[config.mk]
export PLATFORM = asap7
export DESIGN_NAME = regfile_mp
export DESIGN_NICKNAME = d
export VERILOG_FILES = /design/src/rtl/regfile_mp_pkg.sv /design/src/rtl/regfile_scoreboard.sv /design/src/rtl/regfile_mp.sv
export SDC_FILE = /design/constraint.sdc
export NUM_CORES = 2
export LEC_CHECK = 0
export BUFFER_PORTS_ARGS = -buffer_cell BUFx2_ASAP7_75t_R
export CORE_UTILIZATION = 70
export CORNER = TC
export CTS_BUF_LIST = BUFx4_ASAP7_75t_R
export DETAILED_ROUTE_END_ITERATION = 8
export PLACE_DENSITY = 0.88
export SLEW_MARGIN = 20
export SYNTH_ARGS = -nofsm -noshare
export SYNTH_HDL_FRONTEND = slang
export SYNTH_SLANG_ARGS = --single-unit
[constraint.sdc]
# times in ps, capacitances in fF
create_clock -name clk -period 630 [get_ports clk]
set_input_delay 126 -clock clk [delete_from_list [all_inputs] [get_ports clk]]
set_output_delay 126 -clock clk [all_outputs]
set_load 1 [all_outputs]
[src/rtl/regfile_mp_pkg.sv]
// Shared decode-stage definitions: architectural defaults and the register index type.
package regfile_mp_pkg;

  localparam int XLEN          = 32;
  localparam int NUM_ARCH_REGS = 32;
  localparam int REG_IDX_W     = 5;
  localparam int REG_ZERO      = 0;

  typedef logic [REG_IDX_W-1:0] reg_idx_t;

endpackage

[src/rtl/regfile_scoreboard.sv]
// Per-register busy scoreboard: alloc sets, writeback clears, alloc wins on a same-cycle collision.
module regfile_scoreboard
  import regfile_mp_pkg::*;
#(
  parameter int NUM_REGS   = NUM_ARCH_REGS,
  parameter int ADDR_WIDTH = REG_IDX_W,
  parameter int WR_PORTS   = 2
) (
  input  logic                           clk,
  input  logic                           rst_n,
  input  logic [WR_PORTS-1:0]            we,
  input  logic [WR_PORTS*ADDR_WIDTH-1:0] waddr,
  input  logic                           alloc_valid,
  input  logic [ADDR_WIDTH-1:0]          alloc_rd,
  output logic [NUM_REGS-1:0]            busy_vec
);

  logic [NUM_REGS-1:0] busy_q;
  logic [NUM_REGS-1:0] busy_d;
  logic [NUM_REGS-1:0] set_vec;
  logic [NUM_REGS-1:0] clr_vec;

  // Decoding against each legal index leaves x0 and out-of-range indices with no set/clear at all.
  always_comb begin
    set_vec = '0;
    clr_vec = '0;
    for (int r = REG_ZERO + 1; r < NUM_REGS; r++) begin
      set_vec[r] = alloc_valid && (alloc_rd == ADDR_WIDTH'(r));
      for (int j = 0; j < WR_PORTS; j++) begin
        if (we[j] && (waddr[j*ADDR_WIDTH +: ADDR_WIDTH] == ADDR_WIDTH'(r))) begin
          clr_vec[r] = 1'b1;
        end
      end
    end
    busy_d = set_vec | (busy_q & ~clr_vec);
  end

  always_ff @(posedge clk or negedge rst_n) begin
    if (!rst_n) begin
      busy_q <= '0;
    end else begin
      busy_q <= busy_d;
    end
  end

  assign busy_vec = busy_q;

endmodule

[src/rtl/regfile_mp.sv]
// Multi-port integer register file with optional same-cycle write bypass and a busy scoreboard.
module regfile_mp
  import regfile_mp_pkg::*;
#(
  parameter int DATA_WIDTH = XLEN,
  parameter int NUM_REGS   = NUM_ARCH_REGS,
  parameter int ADDR_WIDTH = $bits(reg_idx_t),
  parameter int RD_PORTS   = 2,
  parameter int WR_PORTS   = 2,
  parameter bit BYPASS     = 1'b1
) (
  input  logic                           clk,
  input  logic                           rst_n,
  input  logic [RD_PORTS*ADDR_WIDTH-1:0] raddr,
  output logic [RD_PORTS*DATA_WIDTH-1:0] rdata,
  output logic [RD_PORTS-1:0]            rbusy,
  input  logic [WR_PORTS-1:0]            we,
  input  logic [WR_PORTS*ADDR_WIDTH-1:0] waddr,
  input  logic [WR_PORTS*DATA_WIDTH-1:0] wdata,
  input  logic                           alloc_valid,
  input  logic [ADDR_WIDTH-1:0]          alloc_rd,
  output logic [NUM_REGS-1:0]            busy_vec
);

  logic [DATA_WIDTH-1:0] mem_q [NUM_REGS];
  logic [DATA_WIDTH-1:0] mem_d [NUM_REGS];

  // Ports are visited in ascending order so the highest-numbered matching port wins.
  always_comb begin
    for (int r = 0; r < NUM_REGS; r++) begin
      mem_d[r] = mem_q[r];
    end
    mem_d[REG_ZERO] = '0;
    for (int j = 0; j < WR_PORTS; j++) begin
      for (int r = REG_ZERO + 1; r < NUM_REGS; r++) begin
        if (we[j] && (waddr[j*ADDR_WIDTH +: ADDR_WIDTH] == ADDR_WIDTH'(r))) begin
          mem_d[r] = wdata[j*DATA_WIDTH +: DATA_WIDTH];
        end
      end
    end
  end

  always_ff @(posedge clk or negedge rst_n) begin
    if (!rst_n) begin
      for (int r = 0; r < NUM_REGS; r++) begin
        mem_q[r] <= '0;
      end
    end else begin
      for (int r = 0; r < NUM_REGS; r++) begin
        mem_q[r] <= mem_d[r];
      end
    end
  end

  regfile_scoreboard #(
    .NUM_REGS   (NUM_REGS),
    .ADDR_WIDTH (ADDR_WIDTH),
    .WR_PORTS   (WR_PORTS)
  ) u_scoreboard (
    .clk         (clk),
    .rst_n       (rst_n),
    .we          (we),
    .waddr       (waddr),
    .alloc_valid (alloc_valid),
    .alloc_rd    (alloc_rd),
    .busy_vec    (busy_vec)
  );

  genvar gi;
  for (gi = 0; gi < RD_PORTS; gi++) begin : g_rd
    logic [ADDR_WIDTH-1:0] ra;
    logic [DATA_WIDTH-1:0] rd;
    logic                  rb;
    logic                  hit;

    assign ra = raddr[gi*ADDR_WIDTH +: ADDR_WIDTH];

    // hit is set only for a legal nonzero index, which also keeps x0 out of the bypass path.
    always_comb begin
      rd  = '0;
      rb  = 1'b0;
      hit = 1'b0;
      for (int r = REG_ZERO + 1; r < NUM_REGS; r++) begin
        if (ra == ADDR_WIDTH'(r)) begin
          rd  = mem_q[r];
          rb  = busy_vec[r];
          hit = 1'b1;
        end
      end
      if (BYPASS && rst_n && hit) begin
        for (int j = 0; j < WR_PORTS; j++) begin
          if (we[j] && (waddr[j*ADDR_WIDTH +: ADDR_WIDTH] == ra)) begin
            rd = wdata[j*DATA_WIDTH +: DATA_WIDTH];
          end
        end
      end
    end

    assign rdata[gi*DATA_WIDTH +: DATA_WIDTH] = rd;
    assign rbusy[gi]                          = rb;
  end

endmodule

**Word level (Yosys, flattened, before mapping)**

Cells that the tools add are included.
Widths: inputs -> output; s select.

- Flip-flop bits (word level): 1,024
- Word-level logic and storage cells: 640
- Bits of input ports: 94
- Output and inout port bits: 98

- Bitwise gates (word level): 3
- Muxes and demuxes: 316
- Equality and inequality tests: 159
- Reductions and logical operators: 130

Operator list:

| operator | number |
|---|---|
| $mux 32 | 130 |
| $eq 5x5->1 const B | 80 |
| $eq 5x4->1 const B | 40 |
| $mux 1 | 186 |
| $eq 5x3->1 const B | 20 |
| $logic_and 1x1->1 | 99 |
| $reduce_bool 2->1 | 31 |
| $eq 5x2->1 const B | 10 |
| $and 32x32->32 | 1 |
| $not 32->32 | 1 |
| $or 32x32->32 | 1 |
| $eq 5x1->1 const B | 5 |
| $eq 5x5->1 | 4 |

**Depth between registers and ports, before layout**

- Depth in word-level cells: 35
- Gate-level depth with buffers: 11
- Mapped depth without buffers: 7

**Cells and area by module**

Synthesis repeated with hierarchy kept, for this count alone.

- Cells, all modules: 7,160
- Area, all modules: 1,048.710 µm²

Modules (own cells, without submodules):

| module | area an instance (µm²) | cells an instance | instances | sequential area each (µm²) |
|---|---|---|---|---|
| regfile_mp | 1,020.410 | 6,945 | 1 | 376.047 |
| regfile_scoreboard | 28.300 | 215 | 1 | 11.751 |

**Least setup slack after synthesis**

No wires, ideal clock.

- Path kind: input port to output port
- Start point: input port raddr[6]
- End point: output port rbusy[1]
- Data required time: 504.0 ps
- Slack: 115.3 ps
- Data arrival time: 388.7 ps
- Stages: 10
- Buffers on the path: 4
- Cells stage by stage: BUFx6f OR2x2 BUFx6f OR4x1 BUFx2 OAI22x1 OR4x1 OR4x1 OR4x1 BUFx2

- Word-level cells in the longest chain between the ends: 32
- Elaborated cells on any way between the ends: 62
- Classes of those cells: eq/ne: 31; mux: 31

RTL lines:

| what | line | source |
|---|---|---|
| from (decl) | regfile_mp.sv:14 | `input logic [RD_PORTS*ADDR_WIDTH-1:0] raddr,` |
| $eq 5x1->1 | regfile_mp.sv:84 | `if (ra == ADDR_WIDTH'(r)) begin` |
| $mux 1 (30 in a row) | regfile_mp.sv:84 |  |
| $mux 1 * | regfile_mp.sv:84 |  |
| to (decl) | regfile_mp.sv:16 | `output logic [RD_PORTS-1:0] rbusy,` |

Every way passes the cells marked *; elsewhere a longest branch is shown, timed or not.

**Final worst setup path**

- Start point: input port raddr[3]
- End point: output port rdata[19]

- Word-level cells in the longest chain between the ends: 35
- Elaborated cells on any way between the ends: 101
- Classes of those cells: eq/ne: 33; mux: 65; reduce/logical: 3

RTL lines:

| what | line | source |
|---|---|---|
| $eq 5x1->1 | regfile_mp.sv:84 |  |
| $mux 32 (31 in a row) | regfile_mp.sv:84 |  |
| $mux 32 (2 in a row) | regfile_mp.sv:92 | `if (we[j] && (waddr[j*ADDR_WIDTH +: ADDR_WIDTH] == ra)) begin` |
| $mux 32 * | regfile_mp.sv:90 | `if (BYPASS && rst_n && hit) begin` |
| to (decl) | regfile_mp.sv:15 | `output logic [RD_PORTS*DATA_WIDTH-1:0] rdata,` |

Marks and branches as above.

==> results.py <==
metrics = {
    "final_layout": {
        "fillers": 7063,
        "drive_gt1_share_pct": 37.0,
        "final_core_util_pct": 75.1,
        "num_antenna_cells": 0,
        "area_growth_pct": 6.33,
        "fin_nets": 8171,
        "instances_no_fill": 8555,
    },
    "clock_tree": {
        "cts_sinks": 1023,
        "cts_buffer_depth": 3,
        "cts-root-buf": "BUFx4",
        "cts_tree": "done",
        "htreeDepth": 4,
        "path_clk_slew_ps": 19,
        "cts_setup_buffers": 0,
        "cts_made_buffers": 180,
        "clk_latency_ps": 143,
        "cts_resized": 0,
    },
    "sta": {
        "period_minus_slack_ps": 636,
        "holdWs_ps": 19.6,
        "rsz0062_at_grt": "false",
        "worst_slack_ps": -5.96,
        "post-route-period-util_pct": 101,
        "clock-skew-final_ps": 0,
        "hold_viol": 0,
        "tightest_slew_ps": 296,
        "slew_headroom_pct": 7.59,
        "finalMaxSlewViolations": 0,
        "setup_viol": 1,
        "fmax_mhz": 1570,
    },
    "routing": {
        "first_iter_violations": 6909,
        "vias": 102000,
        "viasPerCell": 11.9,
        "drc": 0,
        "wl_mm": 45.2,
        "ant_nets": 0,
        "wl_per_cell_um": 5.29,
        "drt_pass1_iterations": 8,
    },
    "placed_design": {
        "dp_cells": 8242,
        "io_buffer_count": 190,
        "dp_slack_ps": 20.1,
        "place_hpwl_mm": 27.2,
        "globalplace.congestion": 0.727,
    },
    "die": {
        "core_sq_um": 1480,
        "floorplan.initialDensity_pct": 70.6,
        "rows": 142,
        "ioPinCount": 192,
        "die_h_um": 40.6,
        "chipWidth_um": 40.6,
        "dieArea_sq_um": 1650,
    },
    "setup_path": {
        "critical_path_arrival_ps": 510,
        "start_kind": "primary input",
        "crit_fanout": 14,
        "r2r-start": "u_scoreboard.busy_vec[4]",
        "critPathTopFamily": "simple AND/OR/NAND/NOR gates",
        "end_kind": "output port",
        "crit_slowest_cell": "OR4x2",
        "path_buf_inv": 3,
        "critical_path_class": "primary input to output port",
        "crit_path_cell_trace": "BUFx2 -> NAND2x1 -> OR4x2 -> BUFx6f -> OA22x2 -> AND4x1 -> AND4x1 -> NAND2x1 -> AO32x1 -> BUFx2",
        "cp.required_ps": 504,
        "max_stage_delay_ps": 61,
        "crit_path_start": "raddr[3]",
    },
    "yosys": {
        "yosysTopAreaCell": "DFFASRHQNx1",
        "seq_area_frac_synth_pct": 37.1,
        "synthDistinctLibCells": 48,
        "synth-seq-cells": 1023,
        "netlist_area_sq_um": 1040,
        "synthTopCellsByArea": "DFFASRHQNx1, OA21x2, AO221x1",
        "synth.top_cell.area_share_pct": 37.1,
        "synthTopCellsByCount": "DFFASRHQNx1, OA21x2, BUFx2",
        "yosysMostFrequentCell": "DFFASRHQNx1",
        "synth_cells": 7287,
        "synth_area_per_cell_sq_um": 0.143,
        "yosysWarnings": 1,
        "ys_async_sr_fraction_pct": 100,
        "synth-main-ff-cell": "DFFASRHQNx1",
    },
    "global_route": {
        "grt_pass1_wl_mm": 59.1,
        "grt_overflow": 0,
        "grt_pass1_vias": 83200,
        "grt_max_degree": 163,
        "grtUsageTotal_pct": 31.0,
    },
    "outcome": {
        "violations": "negative setup slack",
        "status": "complete, but fails checks",
    },
    "run": {
        "max-cap-violations": 0,
    },
    "power": {
        "vdd_drop_max_v": 0.00320,
        "leakagePower_uw": 0.830,
        "power_density_nw_per_um2": 6260,
    },
    "min_path": {
        "hp-class": "primary input to asynchronous set/reset pin",
    },
}
## per-layer routing
layer	vias to the layer above	track usage, %	wire [um]
M7	-	2.33	477
M6	288	3.35	1490
M5	1468	20.0	5410
M4	6006	25.4	12500
M3	18300	53.2	17700
M2	47600	54.7	7640
M1	28100	-	-
## worst reg2reg max path: stages, from the launching register on
cell	delay [ps]
DFFASRHQNx1	100
OA33x2	56
INVx1	10
## metrics by stage
step	TNS, ps	total power (uW)	cell area (sq um)
finish	-5.96	6940	1110
global route	0	7000	1110
CTS	0	6780	1110
detailed placement	0	5330	1080
global placement	0	5280	1080
floorplan	0	4890	1090
## sequential cells by signal (all words and copies together), names as in the netlist
name / cells
u_scoreboard.busy_vec: 31
mem_q: 992
## layout make-up
type | instances | area [sq um] | area share, %
clock buffer | 261 | 26.6 | 2.40
clock inverter | 43 | 2.78 | 0.251
inverter | 443 | 19.5 | 1.75
multi-input combinational | 4819 | 558 | 50.3
sequential | 1023 | 388 | 34.9
tap | 356 | 10.4 | 0.935
tie | 1024 | 44.8 | 4.03
timing repair buffer | 586 | 59.8 | 5.39
## cell usage in the layout, fill, tap and decap left out, drive strengths merged, types with 5 or more instances in the layout
cell	netlist	layout
AND3	30	30
DFFASRHQN	1023	1023
TIEHI	1	1023
XOR2	13	13
NOR2	653	653
INV	443	486
OR4	135	135
OA22	542	542
AOI21	17	17
AO221	643	643
OA21	998	998
OA222	67	67
AND4	162	162
BUF	1000	847
AND2	19	19
OAI21	31	31
AND5	13	13
AO21	71	71
OR5	19	19
OA211	390	390
OR2	39	39
OA33	5	5
AO22	71	71
OAI22	363	363
AO32	28	28
NAND2	422	422
AOI22	20	20
OR3	59	59
## power by group
part	internal [uW]	leakage [uW]	switching (uW)	total [uW]
logic	1270	0.606	872	2140
registers	2530	0.190	745	3270
clock network	749	0.0338	778	1530
## what timing repair did
item                                   4_1_cts  5_1_grt
setup endpoints to repair                    0        0
hold buffers                                 2        1
endpoints found under the hold margin       18        6
## path summary, 6_finish.rpt
check,depth (start not counted),endpoint,slack [ps]
setup / recovery,10,rdata[19],-6
hold / removal,3,mem_q[668],20
setup reg to reg,2,u_scoreboard.busy_vec[4],449
hold reg to reg,1,u_scoreboard.busy_vec[22],66
max in group asynchronous,7,mem_q[741],208
min in group clk,2,u_scoreboard.busy_vec[31],26
## cells by family after synthesis
kind of cell / share of synthesized area [%]
buffers and inverters: 9.36
AO/OA/AOI/OAI: 39.6
XOR/XNOR: 0.230
flip-flops: 37.1
other: 0.00838
AND/OR/NAND/NOR: 13.7
Power figures use the tool's default switching activity.
